===== src/rtl/pc_sequencer_if.sv =====
// Handshake/bus bundle between pc_sequencer (slave side) and the CPU/memory/counter side (master).
interface pc_sequencer_if;
  logic [31:0] i_PC;
  logic        i_mem_ready;
  logic [31:0] i_mem_rdata;
  logic        i_exec_done;
  logic        i_branch_taken;
  logic [31:0] i_branch_target;
  logic        i_trap;
  logic [31:0] i_trap_vector;
  logic        o_mem_req;
  logic [31:0] o_mem_addr;
  logic [31:0] o_instr;
  logic        o_instr_valid;
  logic        o_load_PC;
  logic        o_jump_DV;
  logic [31:0] o_jump_address;
  logic        o_fetch_fault;

  modport slave (
    input  i_PC, i_mem_ready, i_mem_rdata, i_exec_done,
    input  i_branch_taken, i_branch_target, i_trap, i_trap_vector,
    output o_mem_req, o_mem_addr, o_instr, o_instr_valid,
    output o_load_PC, o_jump_DV, o_jump_address, o_fetch_fault
  );

  modport master (
    output i_PC, i_mem_ready, i_mem_rdata, i_exec_done,
    output i_branch_taken, i_branch_target, i_trap, i_trap_vector,
    input  o_mem_req, o_mem_addr, o_instr, o_instr_valid,
    input  o_load_PC, o_jump_DV, o_jump_address, o_fetch_fault
  );
endinterface


===== src/rtl/pc_sequencer.sv =====
// PC sequencer: reset-vector load, fetch/wait, execute wait and PC update with trap > branch > +4.
// Optional fetch-wait timeout enabled by macro FETCH_TIMEOUT_EN.
module pc_sequencer #(
  parameter logic [31:0] RESET_VECTOR = 32'h0000_0000
`ifdef FETCH_TIMEOUT_EN
  , parameter int unsigned TIMEOUT_CYCLES = 64
`endif
) (
  input logic           i_clk,
  input logic           i_rst,
  pc_sequencer_if.slave bus
);

  typedef enum logic [2:0] {
    S_RESET  = 3'd0,
    S_FETCH  = 3'd1,
    S_WAIT   = 3'd2,
    S_EXEC   = 3'd3,
    S_UPDATE = 3'd4
  } state_t;

  state_t state_r;

  assign bus.o_mem_addr = bus.i_PC;

`ifdef FETCH_TIMEOUT_EN
  localparam int unsigned CNT_W = $clog2(TIMEOUT_CYCLES + 1);
  logic [CNT_W-1:0] wait_cnt_r;
`else
  assign bus.o_fetch_fault = 1'b0;
`endif

  // Outputs are registered on entry to a state, so each strobe lines up with the state it belongs to.
  always_ff @(posedge i_clk) begin
    if (i_rst) begin
      state_r            <= S_RESET;
      bus.o_mem_req      <= 1'b0;
      bus.o_instr        <= 32'h0000_0000;
      bus.o_instr_valid  <= 1'b0;
      bus.o_load_PC      <= 1'b0;
      bus.o_jump_DV      <= 1'b0;
      bus.o_jump_address <= 32'h0000_0000;
`ifdef FETCH_TIMEOUT_EN
      bus.o_fetch_fault  <= 1'b0;
      wait_cnt_r         <= '0;
`endif
    end else begin
      case (state_r)
        // First cycle out of reset raises the strobe; the second hands over to fetch.
        S_RESET: begin
          if (!bus.o_load_PC) begin
            bus.o_load_PC      <= 1'b1;
            bus.o_jump_DV      <= 1'b1;
            bus.o_jump_address <= RESET_VECTOR;
          end else begin
            bus.o_load_PC      <= 1'b0;
            bus.o_jump_DV      <= 1'b0;
            bus.o_jump_address <= 32'h0000_0000;
            bus.o_mem_req      <= 1'b1;
`ifdef FETCH_TIMEOUT_EN
            wait_cnt_r         <= '0;
`endif
            state_r            <= S_FETCH;
          end
        end
        S_FETCH, S_WAIT: begin
          if (bus.i_mem_ready) begin
            bus.o_instr       <= bus.i_mem_rdata;
            bus.o_instr_valid <= 1'b1;
            bus.o_mem_req     <= 1'b0;
            state_r           <= S_EXEC;
          end else if (state_r == S_FETCH) begin
            state_r <= S_WAIT;
          end else begin
`ifdef FETCH_TIMEOUT_EN
            // Ready in the expiry cycle takes the branch above, so a late fetch still wins.
            if (wait_cnt_r == CNT_W'(TIMEOUT_CYCLES - 1)) begin
              bus.o_fetch_fault  <= 1'b1;
              bus.o_mem_req      <= 1'b0;
              bus.o_load_PC      <= 1'b1;
              bus.o_jump_DV      <= 1'b1;
              bus.o_jump_address <= bus.i_trap_vector;
              state_r            <= S_UPDATE;
            end else begin
              wait_cnt_r <= wait_cnt_r + CNT_W'(1);
            end
`else
            state_r <= S_WAIT;
`endif
          end
        end
        S_EXEC: begin
          bus.o_instr_valid <= 1'b0;
          if (bus.i_exec_done) begin
            bus.o_load_PC <= 1'b1;
            if (bus.i_trap) begin
              bus.o_jump_DV      <= 1'b1;
              bus.o_jump_address <= bus.i_trap_vector;
            end else if (bus.i_branch_taken) begin
              bus.o_jump_DV      <= 1'b1;
              bus.o_jump_address <= bus.i_branch_target;
            end else begin
              bus.o_jump_DV      <= 1'b0;
              bus.o_jump_address <= 32'h0000_0000;
            end
            state_r <= S_UPDATE;
          end else begin
            state_r <= S_EXEC;
          end
        end
        S_UPDATE: begin
          bus.o_load_PC      <= 1'b0;
          bus.o_jump_DV      <= 1'b0;
          bus.o_jump_address <= 32'h0000_0000;
          bus.o_mem_req      <= 1'b1;
`ifdef FETCH_TIMEOUT_EN
          wait_cnt_r         <= '0;
`endif
          state_r            <= S_FETCH;
        end
        default: begin
          state_r            <= S_RESET;
          bus.o_mem_req      <= 1'b0;
          bus.o_instr_valid  <= 1'b0;
          bus.o_load_PC      <= 1'b0;
          bus.o_jump_DV      <= 1'b0;
          bus.o_jump_address <= 32'h0000_0000;
        end
      endcase
    end
  end

endmodule


===== src/flat_wrapper.sv =====
// flat-port wrapper written by rule: the top's interface ports become plain ports
module pc_sequencer_flat 
#(
  parameter logic [31:0] RESET_VECTOR = 32'h0000_0000

)
  (i_clk, i_rst, bus_i_PC, bus_i_mem_ready, bus_i_mem_rdata, bus_i_exec_done, bus_i_branch_taken, bus_i_branch_target, bus_i_trap, bus_i_trap_vector, bus_o_mem_req, bus_o_mem_addr, bus_o_instr, bus_o_instr_valid, bus_o_load_PC, bus_o_jump_DV, bus_o_jump_address, bus_o_fetch_fault);
  pc_sequencer_if bus_i ();
  input logic i_clk;
  input logic i_rst;
  input wire logic [$bits(bus_i.i_PC)-1:0] bus_i_PC;
  input wire logic [$bits(bus_i.i_mem_ready)-1:0] bus_i_mem_ready;
  input wire logic [$bits(bus_i.i_mem_rdata)-1:0] bus_i_mem_rdata;
  input wire logic [$bits(bus_i.i_exec_done)-1:0] bus_i_exec_done;
  input wire logic [$bits(bus_i.i_branch_taken)-1:0] bus_i_branch_taken;
  input wire logic [$bits(bus_i.i_branch_target)-1:0] bus_i_branch_target;
  input wire logic [$bits(bus_i.i_trap)-1:0] bus_i_trap;
  input wire logic [$bits(bus_i.i_trap_vector)-1:0] bus_i_trap_vector;
  output wire logic [$bits(bus_i.o_mem_req)-1:0] bus_o_mem_req;
  output wire logic [$bits(bus_i.o_mem_addr)-1:0] bus_o_mem_addr;
  output wire logic [$bits(bus_i.o_instr)-1:0] bus_o_instr;
  output wire logic [$bits(bus_i.o_instr_valid)-1:0] bus_o_instr_valid;
  output wire logic [$bits(bus_i.o_load_PC)-1:0] bus_o_load_PC;
  output wire logic [$bits(bus_i.o_jump_DV)-1:0] bus_o_jump_DV;
  output wire logic [$bits(bus_i.o_jump_address)-1:0] bus_o_jump_address;
  output wire logic [$bits(bus_i.o_fetch_fault)-1:0] bus_o_fetch_fault;
  assign bus_i.i_PC = bus_i_PC;
  assign bus_i.i_mem_ready = bus_i_mem_ready;
  assign bus_i.i_mem_rdata = bus_i_mem_rdata;
  assign bus_i.i_exec_done = bus_i_exec_done;
  assign bus_i.i_branch_taken = bus_i_branch_taken;
  assign bus_i.i_branch_target = bus_i_branch_target;
  assign bus_i.i_trap = bus_i_trap;
  assign bus_i.i_trap_vector = bus_i_trap_vector;
  assign bus_o_mem_req = bus_i.o_mem_req;
  assign bus_o_mem_addr = bus_i.o_mem_addr;
  assign bus_o_instr = bus_i.o_instr;
  assign bus_o_instr_valid = bus_i.o_instr_valid;
  assign bus_o_load_PC = bus_i.o_load_PC;
  assign bus_o_jump_DV = bus_i.o_jump_DV;
  assign bus_o_jump_address = bus_i.o_jump_address;
  assign bus_o_fetch_fault = bus_i.o_fetch_fault;
  pc_sequencer #(.RESET_VECTOR(RESET_VECTOR)) u_core (.i_clk(i_clk), .i_rst(i_rst), .bus(bus_i));
endmodule

===== config.mk =====
export PLATFORM = asap7
export DESIGN_NAME = pc_sequencer_flat
export DESIGN_NICKNAME = d
export VERILOG_FILES = /design/src/rtl/pc_sequencer_if.sv /design/src/rtl/pc_sequencer.sv /design/src/flat_wrapper.sv
export SDC_FILE = /design/constraint.sdc
export NUM_CORES = 1
export LEC_CHECK = 0
export BUFFER_PORTS_ARGS = -buffer_cell BUFx2_ASAP7_75t_R
export CAP_MARGIN = 20
export CORE_ASPECT_RATIO = 0.6
export CORE_MARGIN = 3
export CORE_UTILIZATION = 45
export CORNER = TC
export DETAILED_ROUTE_END_ITERATION = 10
export HOLD_SLACK_MARGIN = 2.0
export PLACE_DENSITY = 0.9
export SLEW_MARGIN = 20
export SYNTH_ARGS = -nofsm -noshare
export SYNTH_HDL_FRONTEND = slang
export SYNTH_SLANG_ARGS = --single-unit
export TNS_END_PERCENT = 50

===== constraint.sdc =====
# times in ps, capacitances in fF
create_clock -name i_clk -period 520 [get_ports i_clk]
set_input_delay 26 -clock i_clk [delete_from_list [all_inputs] [get_ports i_clk]]
set_output_delay 26 -clock i_clk [all_outputs]
set_load 1 [all_outputs]

== Yosys cells after proc, flatten, opt, wreduce, memory -nomap -nowiden ==
Cells that the tools add are included.
Storage, ports and cells
  flip-flop bits (word level): 71
Operators by class
  equality and inequality tests: 7
  mux-type cells: 20
  bitwise logic cells: 3
  reductions and logical operators: 7
Operators with widths (number)
  two-way mux 32 bit: 3
  one-hot mux 32 bit (2 select lines): 1
  one-hot mux 3 bit (4 select lines): 1
  two-way mux 1 bit: 9
  == test 3 x 2 -> 1 bit, second input constant: 2
  two-way mux 3 bit: 2
  one-hot mux 1 bit (3 select lines): 2
  AND reduction 2 bit: 3
  inequality test 2 bit, second input constant: 2
  one-hot mux 1 bit (4 select lines): 1
  OR reduction 2 bit: 2
  == test 3 x 1 -> 1 bit, second input constant: 1
  == test 3 bit, second input constant: 1
  logical NOT 3 bit: 1
  NOT 1 bit: 3
  AND reduction 3 bit: 1
  inequality test 2 x 1 -> 1 bit, second input constant: 1
  one-hot mux 1 bit (2 select lines): 1

== Logic depth before layout (Yosys ltp) ==
Gate-level depths: netlist of run 1.
  word-level depth: 4
  depth in mapped cells: 7
  gate-level depth less buffers: 4

== Least setup slack after synthesis of run 1 ==
No wires, ideal clock.
  path kind: reg2reg
  start: register u_core.state_r[1]
  end: register u_core.bus.o_instr[10] (netlist name)
  arrival time: 211.8 ps
  required time: 499.9 ps
  slack: 288.1 ps
  stages on the path, launching flop included: 8
  path buffers: 3
  period minus slack after synthesis: 231.9 ps
  cells stage by stage: DFFHQNx1 > BUFx6f > XNOR2x1 > OR3x1 > BUFx6f > BUFx12f > NAND2x1 > OA211x2
On the way
  longest elaborated chain between the ends: 3
  elaborated cells on any way between the ends: 4
  those cells by class: eq/ne (2); reduce/logical (2)
RTL lines
  start, declared: RTL line pc_sequencer.sv:22  | state_t state_r;
  start signal, assigned: RTL line pc_sequencer.sv:36  | state_r <= S_RESET;
  start signal, assigned: RTL line pc_sequencer.sv:63  | state_r <= S_FETCH;
  start signal, assigned: RTL line pc_sequencer.sv:71  | state_r <= S_EXEC;
  == test 3 x 2 -> 1 bit or == test 3 x 1 -> 1 bit (tied branches)
  OR reduction 2 bit *: RTL line pc_sequencer.sv:48  | case (state_r)
  AND reduction 2 bit (no line) *
Every way passes the cells marked *; elsewhere a longest branch is shown, timed or not.
A chain may end at the register's enable or synchronous reset.

== Final worst setup path of run 1 ==
  start: register u_core.state_r[0]
  end: register u_core.bus.o_jump_address[28] (netlist name)
On the way
  longest elaborated chain between the ends: 4
  elaborated cells on any way between the ends: 8
  those cells by class: eq/ne (4); mux (1); bitwise (1); reduce/logical (2)
RTL lines (RTL line)
  == test 3 x 2 -> 1 bit or == test 3 x 1 -> 1 bit (tied branches)
  OR reduction 2 bit: pc_sequencer.sv:48
  NOT 1 bit (no line)
  AND reduction 2 bit (no line)
Several ways; a longest one is shown, not always the timed one.

==> run_results.csv, run 1 <==
group,metric,value,unit
timing,finalMaxSlewViolations,0,
grt,grt_usage,0.06826,
timing,layout_setup_ws,194.0,ps
timing,rsz0062_at_grt,"false",
drt,num_vias,4389,
logic_synthesis,yosysTopAreaCellShare,0.4258,
timing,slew_headroom,0.3747,
logic_synthesis,syn_inst,367,
logic_synthesis,synth_area_leaders,"DFFHQNx1 (43%), OAI22x1 (9.6%), AOI22x1 (9.3%)",
logic_synthesis,syn_area_per_cell,0.1325,um2
logic_synthesis,syn_nets,501,
cts,insertion_delay,63,ps
power,p_leak,0.06543,uW
timing,setup_viol,0,
logic_synthesis,synth-main-ff-cell,"DFFHQNx1",
logic_synthesis,synth_most_common_cell,"INVx1",
timing,fmax,3.068,GHz
drt,ant_nets,0,
floorplanning,rows,28,
logic_synthesis,synth-seq-cells,71,
place,hpwl,1170,um
setup_path,endpoint_kind,"flop",
timing,hold_viol,0,
layout,final_nets,788,
grt,grt_max_degree,66,
setup_path,cp-start-kind,"flop",
cts,clock_sinks,71,
run,maxCapViolCount,0,
layout,diodes,0,
logic_synthesis,seq_area_frac_synth,0.4258,
drt,wl,1652,um
logic_synthesis,synth_xor_area_frac,0.003598,
setup_path,worst-path-max-fanout,33,
logic_synthesis,yosys.area_share.simple,0.08846,
power,power.density,8514,nW/um2
logic_synthesis,yosys-top-cells-count,"INVx1 (75), DFFHQNx1 (71), BUFx2 (45)",
layout,area_growth,45.85,%
drt,firstDrtPassIters,4,
outcome,status,"finished clean",
timing,tns,0,ps
logic_synthesis,synthAdderAreaFrac,0,
floorplanning,coreArea,101.2,um2
setup_path,r2r_setup_slack,194,ps
drt,drt_iter0_drc,61,
logic_synthesis,synth_top_area_cell,"DFFHQNx1",
power,ir_drop,3.071,mV
setup_path,timing.rr.end,"u_core.bus.o_jump_address[28]",
cts,path_clk_slew,24,ps
setup_path,crit_start,"u_core.state_r[0]",
logic_synthesis,yosysWarnings,1,
layout,final.fill_count,498,
cts,cts-buffers-inserted,9,
floorplanning,die-area,272.9,um2
floorplanning,pin_count,235,
layout,drive_gt1_frac,0.6009,
setup_path,required,572,ps
logic_synthesis,synth_compound_area_frac,0.2972,
layout,stdcell_count,715,
drt,drc,0,
logic_synthesis,synth_comb_area_leader,"compound AO/OA/AOI/OAI gates",
timing,period_minus_slack,326.0,ps
setup_path,worstRegToRegCells,6,
place,port_buffers,169,
cts,htreeDepth,3,
setup_path,path_class,"reg -> reg",
cts,cts_tree,"done",
grt,globalRouteOverflowTotal,0,
drt,vias_per_cell,6.138,
place,post-place-ws,210.1,ps
floorplanning,start_util,0.4803,
logic_synthesis,async_reset_ff_frac,0,
place,dp_cells,537,
cts,clockRootBuffer,"BUFx4",
place,gp_congestion,0.5333,
timing,period_share,0.6268,
floorplanning,fp.dieW,19.42,um
timing,fin_skew,3.873,ps
cts,cts.path.max_buffers,2,
timing,tightest_slew,200.1,ps
setup_path,arrival,378,ps
floorplanning,die_h,14.05,um
hold_path,hp-class,"in -> reg",
logic_synthesis,syn_area,48.62,um2
drt,wl_per_cell,2.310,um
grt,grt_pass1_wl,2315,um
setup_path,rr_startpoint,"u_core.state_r[0]",
grt,grt_pass1_vias,4266,
setup_path,setup.worst_path.end,"u_core.bus.o_jump_address[28]",
logic_synthesis,yosys.cell_types.count,23,
==> worst min path at each step <==
stage,from,end,slack [ps],cells past startpoint
after floorplan,i_rst,u_core.bus.o_mem_req,21,1
after global placement,i_rst,u_core.bus.o_mem_req,44,2
after detailed placement,i_rst,u_core.bus.o_mem_req,44,2
after CTS,bus_i_trap_vector[3],u_core.bus.o_jump_address[3],-17,3
after global routing,bus_i_mem_rdata[25],u_core.bus.o_instr[25],3,3
final,i_rst,u_core.bus.o_mem_req,7,4
==> state kept, by name, indices dropped and copies added, names as in the netlist <==
| name | count |
|---|---|
| u_core.bus.o_instr | 32 |
| u_core.bus.o_instr_valid | 1 |
| u_core.bus.o_jump_DV | 1 |
| u_core.bus.o_jump_address | 32 |
| u_core.bus.o_load_PC | 1 |
| u_core.bus.o_mem_req | 1 |
| u_core.state_r | 3 |
==> cell usage in the layout, fill, tap and decap left out <==
cell,count
AND2x2,4
AND3x1,4
AO21x1,6
AOI21x1,2
AOI22x1,31
BUFx10,2
BUFx2,331
BUFx3,4
BUFx4,9
DFFHQNx1,71
INVx1,75
INVx2,1
INVx3,2
INVx5,2
INVx6,1
NAND2x1,34
NOR2x1,3
OA211x2,33
OA21x2,5
OA22x2,1
OAI22x1,32
OR2x2,1
OR3x1,2
OR4x1,1
TIELOx1,1
XNOR2x1,1
==> cells by family after synthesis <==
kind of cell,after synthesis
buffers and inverters,135
AO/OA/AOI/OAI,110
flip-flops,71
AND/OR/NAND/NOR,49
XOR/XNOR,1
other,1
==> timing repair <==
action                                  in CTS  in global routing
setup buffers                                0                  0
gates resized for setup                      0                  0
endpoints found under the hold margin       67                 37
endpoints found under the setup margin       0                  0
hold buffers                               113                 49
==> metal layers <==
layer,global-route usage,vias up,wire [um]
M1,-,1754,-
M2,0.1114,2179,488
M3,0.1225,272,710
M4,0.05059,154,220
M5,0.05309,30,223
M6,0.004547,0,9
M7,0,-,0
==> critical path, stage by stage (launching register included) <==
cell	delay, ps
DFFHQNx1	85
NOR2x1	28
AND2x2	29
OR4x1	38
BUFx3	59
OAI22x1	31
BUFx2	26
==> report_power, final <==
part           switching, uW  leakage [uW]  total, uW  internal (uW)
Combinational            112        0.0475        236            124
Sequential              28.7        0.0157        253            225
Clock                   61.8       0.00225        114           52.4
Total                    203        0.0654        604            401
==> stage by stage <==
step | cell area [um2] | util | hold slack (ps) | total power (uW)
after detailed placement | 57.31 | 0.5661 | 44.07 | 477.4
final | 70.92 | 0.7005 | 7.250 | 603.8
after global placement | 57.31 | 0.5661 | 44.03 | 473.4
after floorplan | 48.62 | - | 20.71 | 445.2
after CTS | 67.35 | 0.6652 | -17.28 | 599.5
after global routing | 70.92 | 0.7005 | 3.101 | 628.4
==> area by class of cell <==
| type | count | area, um2 | share of cell area |
|---|---|---|---|
| clock buffer | 11 | 1.327 | 0.01871 |
| clock inverter | 5 | 0.4666 | 0.006579 |
| inverter | 76 | 3.339 | 0.04708 |
| multi-input combinational | 160 | 18.92 | 0.2669 |
| sequential | 71 | 20.70 | 0.2919 |
| tap | 56 | 1.633 | 0.02303 |
| tie | 1 | 0.04374 | 0.0006168 |
| timing repair buffer | 335 | 24.48 | 0.3452 |
Power figures use the tool's default switching activity.
==> inputs of run 2 (changes only) <==
Settings changed: CORE_UTILIZATION 45 to 41, PLACE_DENSITY 0.9 to 0.87.
Clock period 520 ps to 290 ps, I/O delays scaled along.
==> run 2 against run 1 <==
  * Count of clock-buffer cells in the layout up 3
  * Highest routed layer unchanged
  * Routed wire length up 2.5%
  * First-iteration DRC count up 59%
  * Combinational power up 89%
  * Via count up 5.5%
  * Clock skew down 0.31 ps
  * Largest power group unchanged
  * Critical path depth unchanged
==> run_results.csv, run 2 (synthesis gave the netlist of run 1 again) <==
group,metric,value,unit
power,ir_drop,4.684,mV
layout,final_nets,842,
hold_path,hold_depth,5,
setup_path,cp_top_family,"simple AND/OR/NAND/NOR gates",
timing,period_minus_slack,274.6,ps
hold_path,hold_end,"u_core.bus.o_jump_address[27]",
grt,m2_usage,0.1071,
layout,diodes,0,
setup_path,endpoint_kind,"flop",
power,p_sw,365.0,uW
run,maxCapViolCount,0,
power,p_leak,0.06968,uW
place,gp_congestion,0.5211,
timing,setup_viol,0,
timing,hold_viol,0,
setup_path,critPathBufInv,2,
cts,insertion_delay,62,ps
layout,drive_gt1_frac,0.6339,
place,port_buffers,169,
drt,firstDrtPassIters,4,
hold_path,hp-class,"in -> reg",
cts,cts-buffers-inserted,9,
layout,final_common_cell,"BUFx2",
timing,tns,0,ps
drt,vias_per_cell,5.990,
setup_path,path_cells,"NOR2x1 > AND2x2 > OR4x1 > BUFx6f > OAI22x1 > BUFx2",
cts,clock_sinks,71,
grt,grt_pass1_vias,4275,
drt,m4_length,227,um
setup_path,critPathMaxStageDelay,80,ps
floorplanning,rows,30,
setup_path,rr_startpoint,"u_core.state_r[1]",
outcome,status,"finished clean",
cts,htreeDepth,3,
layout,fin_area,75.66,um2
drt,wl_per_cell,2.191,um
timing,rsz0062_at_grt,"false",
grt,busiest_layer,"M3",
power,internal-power,780.5,uW
setup_path,worst-path-max-fanout,33,
power,swShare,0.3186,
setup_path,r2r_setup_slack,15,ps
setup_path,worstRegToRegCells,6,
timing,tightest_slew,178.9,ps
place,dpl_cell_area,57.96,um2
timing,finalMaxSlewViolations,0,
floorplanning,pin_count,235,
grt,grt_usage,0.06380,
grt,grt_pass1_wl,2319,um
grt,globalRouteOverflowTotal,0,
timing,fmax,3.642,GHz
drt,ant_nets,0,
floorplanning,start_util,0.4292,
setup_path,path_class,"reg -> reg",
floorplanning,die-area,289.6,um2
grt,grt_max_degree,34,
drt,wl_m3,742,um
floorplanning,fp.dieW,20.06,um
drt,wl,1694,um
cts,clockRootBuffer,"BUFx4",
setup_path,cp-start-kind,"flop",
cts,path_clk_slew,23,ps
power,combPwrFrac,0.390,
setup_path,arrival,326,ps
drt,wl_m2,497,um
drt,drc,0,
timing,slew_headroom,0.4409,
floorplanning,coreArea,113.3,um2
power,power_frac_seq,0.397,
timing,fin_skew,3.560,ps
layout,reg_top3,"u_core.bus.o_instr (32), u_core.bus.o_jump_address (32), u_core.state_r (3)",
power,clkPwrFrac,0.214,
grt,grt_use_m4,0.04793,
drt,drt_iter0_drc,97,
place,hpwl,1172,um
timing,period_share,0.9469,
grt,m3_usage,0.1116,
layout,layout_common_cells,"BUFx2 (382), INVx1 (75), DFFHQNx1 (69)",
hold_path,holdCritStartpoint,"bus_i_branch_target[27]",
power,power.density,15140,nW/um2
drt,num_vias,4630,
cts,cts.path.max_buffers,2,
setup_path,crit_path_top_delay_cell,"DFFHQNx2",
layout,area_growth,55.59,%
cts,cts_tree,"done",
setup_path,required,342,ps
floorplanning,die_h,14.44,um
setup_path,timing.rr.end,"u_core.bus.o_jump_address[0]",
run 2: changes by cell type in the layout (fill, tap and decap cells not counted), sizes merged:
cell / change
BUF: +57
INV: -3
run 2: layout make-up:
cell class,count,area (um2)
fill,552,37.63
timing repair buffer,389,28.65
sequential,71,20.73
multi-input combinational,160,18.92
inverter,76,3.339
clock buffer,14,2.041
tap,60,1.750
clock inverter,2,0.1750
tie,1,0.04374
run 2: stage by stage:
stage | utilization | total power [uW] | cells | setup slack, ps | hold WS (ps)
global placement | 0.5116 | 853.1 | 545 | 26.94 | 29.02
detailed placement | 0.5116 | 858.7 | 545 | 20.05 | 29.02
finish | 0.6678 | 1146 | 773 | 15.40 | 4.397
global route | 0.6678 | 1188 | 773 | 6.400 | 1.835
floorplan | - | 798.3 | 367 | 58.09 | 9.209
CTS | 0.6039 | 1124 | 674 | 2.035 | -21.25
run 2: power groups by stage:
| stage | logic (uW) | registers [uW] | clock network (uW) |
|---|---|---|---|
| after floorplan | 345 | 453 | 0 |
| after global placement | 389 | 464 | 0 |
| after detailed placement | 393 | 466 | 0 |
| after CTS | 424 | 453 | 248 |
| after global routing | 473 | 459 | 256 |
| final | 446 | 454 | 245 |
run 2: how the worst max path moves through the flow:
stage                                               end              start  depth (start not counted)  slack (ps)
after CTS                  u_core.bus.o_jump_address[0]  u_core.state_r[1]                          6           2
after detailed placement   u_core.bus.o_jump_address[6]  u_core.state_r[1]                          5          20
after floorplan                  u_core.bus.o_instr[10]  u_core.state_r[1]                          7          58
after global routing      u_core.bus.o_jump_address[31]  u_core.state_r[1]                          6           6
final                      u_core.bus.o_jump_address[0]  u_core.state_r[1]                          6          15
after global placement     u_core.bus.o_jump_address[2]  u_core.state_r[1]                          5          27
run 2: worst register-to-register path, stage delays in order (launching register included):
cell and delay (ps):
DFFHQNx2 80, NOR2x1 22, AND2x2 28, OR4x1 42, BUFx6f 37, OAI22x1 33
BUFx2 23
run 2: routing by layer:
metal,up-vias,part of all wire
M7,-,0
M6,0,0.0059
M1,1862,-
M2,2272,0.29
M3,319,0.44
M4,141,0.13
M5,36,0.13
run 2: timing repair:
action | 4_1_cts | 5_1_grt
gates resized for setup | 0 | 2
hold endpoints to repair | 69 | 59
hold buffers | 113 | 99
setup buffers | 0 | 0
endpoints found under the setup margin | 0 | 12
==> inputs of run 3 (changes only) <==
Settings changed: BUFFER_PORTS_ARGS -buffer_cell BUFx2_ASAP7_75t_R to -buffer_cell BUFx3_ASAP7_75t_R.
==> run 3 against run 2 <==
  * Non-clock buffer count fell by 2
  * Combinational power rose by 7.4%
  * Cell area rose by 2.7%
  * First-iteration DRC count fell by 3.1%
  * Register-to-register slack got worse by 5 ps
  * Routed wire length rose by 1.2%
  * Largest cell class unchanged
  * Utilization rose by 1.8 points
  * Final cell count fell by 0.26%
  * Die area did not move
  * Worst hold slack got worse by 1.0 ps
  * Setup slack got worse by 5.4 ps
==> run_results.csv, run 3 (synthesis gave the netlist of run 1 again) <==
group,metric,value,unit
layout,area_growth,59.73,%
layout,diodes,0,
layout,final_common_cell,"BUFx2",
drt,num_vias,4660,
grt,grt_max_degree,66,
timing,finalMaxSlewViolations,0,
setup_path,arrival,331,ps
timing,slew_headroom,0.6237,
timing,rsz0062_at_grt,"false",
cts,cts-buffers-inserted,9,
setup_path,endpoint_kind,"flop",
setup_path,critPathMaxStageDelay,72,ps
floorplanning,fp.dieW,20.06,um
hold_path,hp-class,"in -> reg",
floorplanning,coreArea,113.3,um2
cts,clock_sinks,71,
floorplanning,die_h,14.44,um
setup_path,cp_top_family,"simple AND/OR/NAND/NOR gates",
setup_path,critPathBufInv,2,
cts,htreeDepth,3,
layout,final.fill_count,555,
grt,grt_pass1_vias,4265,
layout,drive_gt1_frac,0.6315,
grt,globalRouteOverflowTotal,0,
cts,cts_tree,"done",
place,gp_congestion,0.5123,
layout,final_core_util,0.6856,
drt,wl_per_cell,2.224,um
power,ir_drop,4.345,mV
setup_path,crit_path_top_delay_cell,"DFFHQNx1",
timing,tightest_slew,120.4,ps
layout,reg_top3,"u_core.bus.o_instr (32), u_core.bus.o_jump_address (32), u_core.state_r (3)",
cts,path_clk_slew,23,ps
setup_path,path_class,"reg -> reg",
floorplanning,rows,30,
timing,fmax,3.572,GHz
power,p_leak,0.07774,uW
drt,vias_per_cell,6.044,
floorplanning,start_util,0.4292,
timing,layout_setup_ws,10.02,ps
timing,tns,0,ps
place,port_buffers,169,
cts,insertion_delay,62,ps
setup_path,worst-path-max-fanout,33,
floorplanning,die-area,289.6,um2
drt,wl,1715,um
drt,drt_iter0_drc,94,
grt,grt_usage,0.06536,
layout,final_nets,840,
timing,hold_viol,0,
drt,firstDrtPassIters,2,
cts,cts.path.max_buffers,2,
timing,fin_skew,3.356,ps
setup_path,path_cells,"NOR2x1 > AND2x2 > OR4x1 > BUFx6f > OAI22x1 > BUFx2",
place,post-place-ws,31.21,ps
setup_path,required,341,ps
layout,layout_common_cells,"BUFx2 (212), BUFx3 (174), INVx1 (75)",
run,maxCapViolCount,0,
power,power.density,14740,nW/um2
cts,clockRootBuffer,"BUFx4",
timing,period_share,0.9654,
drt,ant_nets,0,
timing,period_minus_slack,280.0,ps
drt,m4_length,209,um
timing,setup_viol,0,
cts,cts_setup_buffers,0,
floorplanning,pin_count,235,
place,hpwl,1197,um
drt,wl_m3,761,um
drt,drc,0,
grt,grt_pass1_wl,2360,um
drt,wl_m2,521,um
setup_path,cp-start-kind,"flop",
outcome,status,"finished clean",
==> run 3: cell types whose count changed in the layout (fill, tap and decap cells not counted) <==
cell      change
INVx5         -1
DFFHQNx2      -1
BUFx2       -170
BUFx4f        +1
DFFHQNx1      +1
BUFx24        -1
BUFx6f        -1
BUFx3       +169
BUFx10        +1
==> run 3: timing repair <==
item | in CTS | in global routing
endpoints found under the hold margin | 69 | 50
hold buffers | 113 | 97
resized for setup | 0 | 1
endpoints found under the setup margin | 0 | 11
==> run 3: per-layer routing <==
metal  vias up  global-route usage
M7           -                   0
M4         136             0.04859
M3         276              0.1120
M6           2            0.004908
M5          38             0.05323
M2        2350              0.1102
M1        1858                   -
==> run 3: report_power, final <==
part | leakage (uW) | internal, uW | switching (uW) | total, uW
clock network | 0.00234 | 113 | 101 | 214
logic | 0.0596 | 265 | 214 | 479
registers | 0.0158 | 404 | 48.2 | 452
==> run 3: metrics by stage <==
stage / power (uW) / hold slack (ps) / instances / cell area (um2)
after floorplan: 798.3 / 9.209 / 367 / 48.62
final: 1145 / 3.369 / 771 / 77.67
after global routing: 1188 / 1.480 / 771 / 77.67
after detailed placement: 894.4 / 29.02 / 545 / 60.48
after global placement: 885.6 / 29.02 / 545 / 60.48
after CTS: 1124 / -30.38 / 674 / 70.58
==> run 3: path summary, 6_finish.rpt <==
path,from,endpoint,slack [ps],cells past startpoint
worst max-delay path,u_core.state_r[0],u_core.bus.o_jump_address[11],10,6
worst min-delay path,bus_i_branch_target[17],u_core.bus.o_jump_address[17],3,5
worst min register to register,u_core.bus.o_jump_address[28],u_core.bus.o_jump_address[28],69,2
worst max register to register,u_core.state_r[0],u_core.bus.o_jump_address[11],10,6
==> run 3: tightest hold or removal path, stage by stage <==
cell and delay (ps):
BUFx3 14, AOI22x1 9, BUFx2 18, OAI22x1 8, BUFx2 18
==> run 3: area by class of cell <==
cell class | count | area [um2] | share of cell area
sequential | 71 | 20.72 | 0.2668
tie | 1 | 0.04374 | 0.0005632
inverter | 76 | 3.339 | 0.04299
multi-input combinational | 160 | 18.92 | 0.2437
clock inverter | 1 | 0.07290 | 0.0009386
timing repair buffer | 387 | 31.03 | 0.3995
clock buffer | 15 | 1.793 | 0.02309
tap | 60 | 1.750 | 0.02253
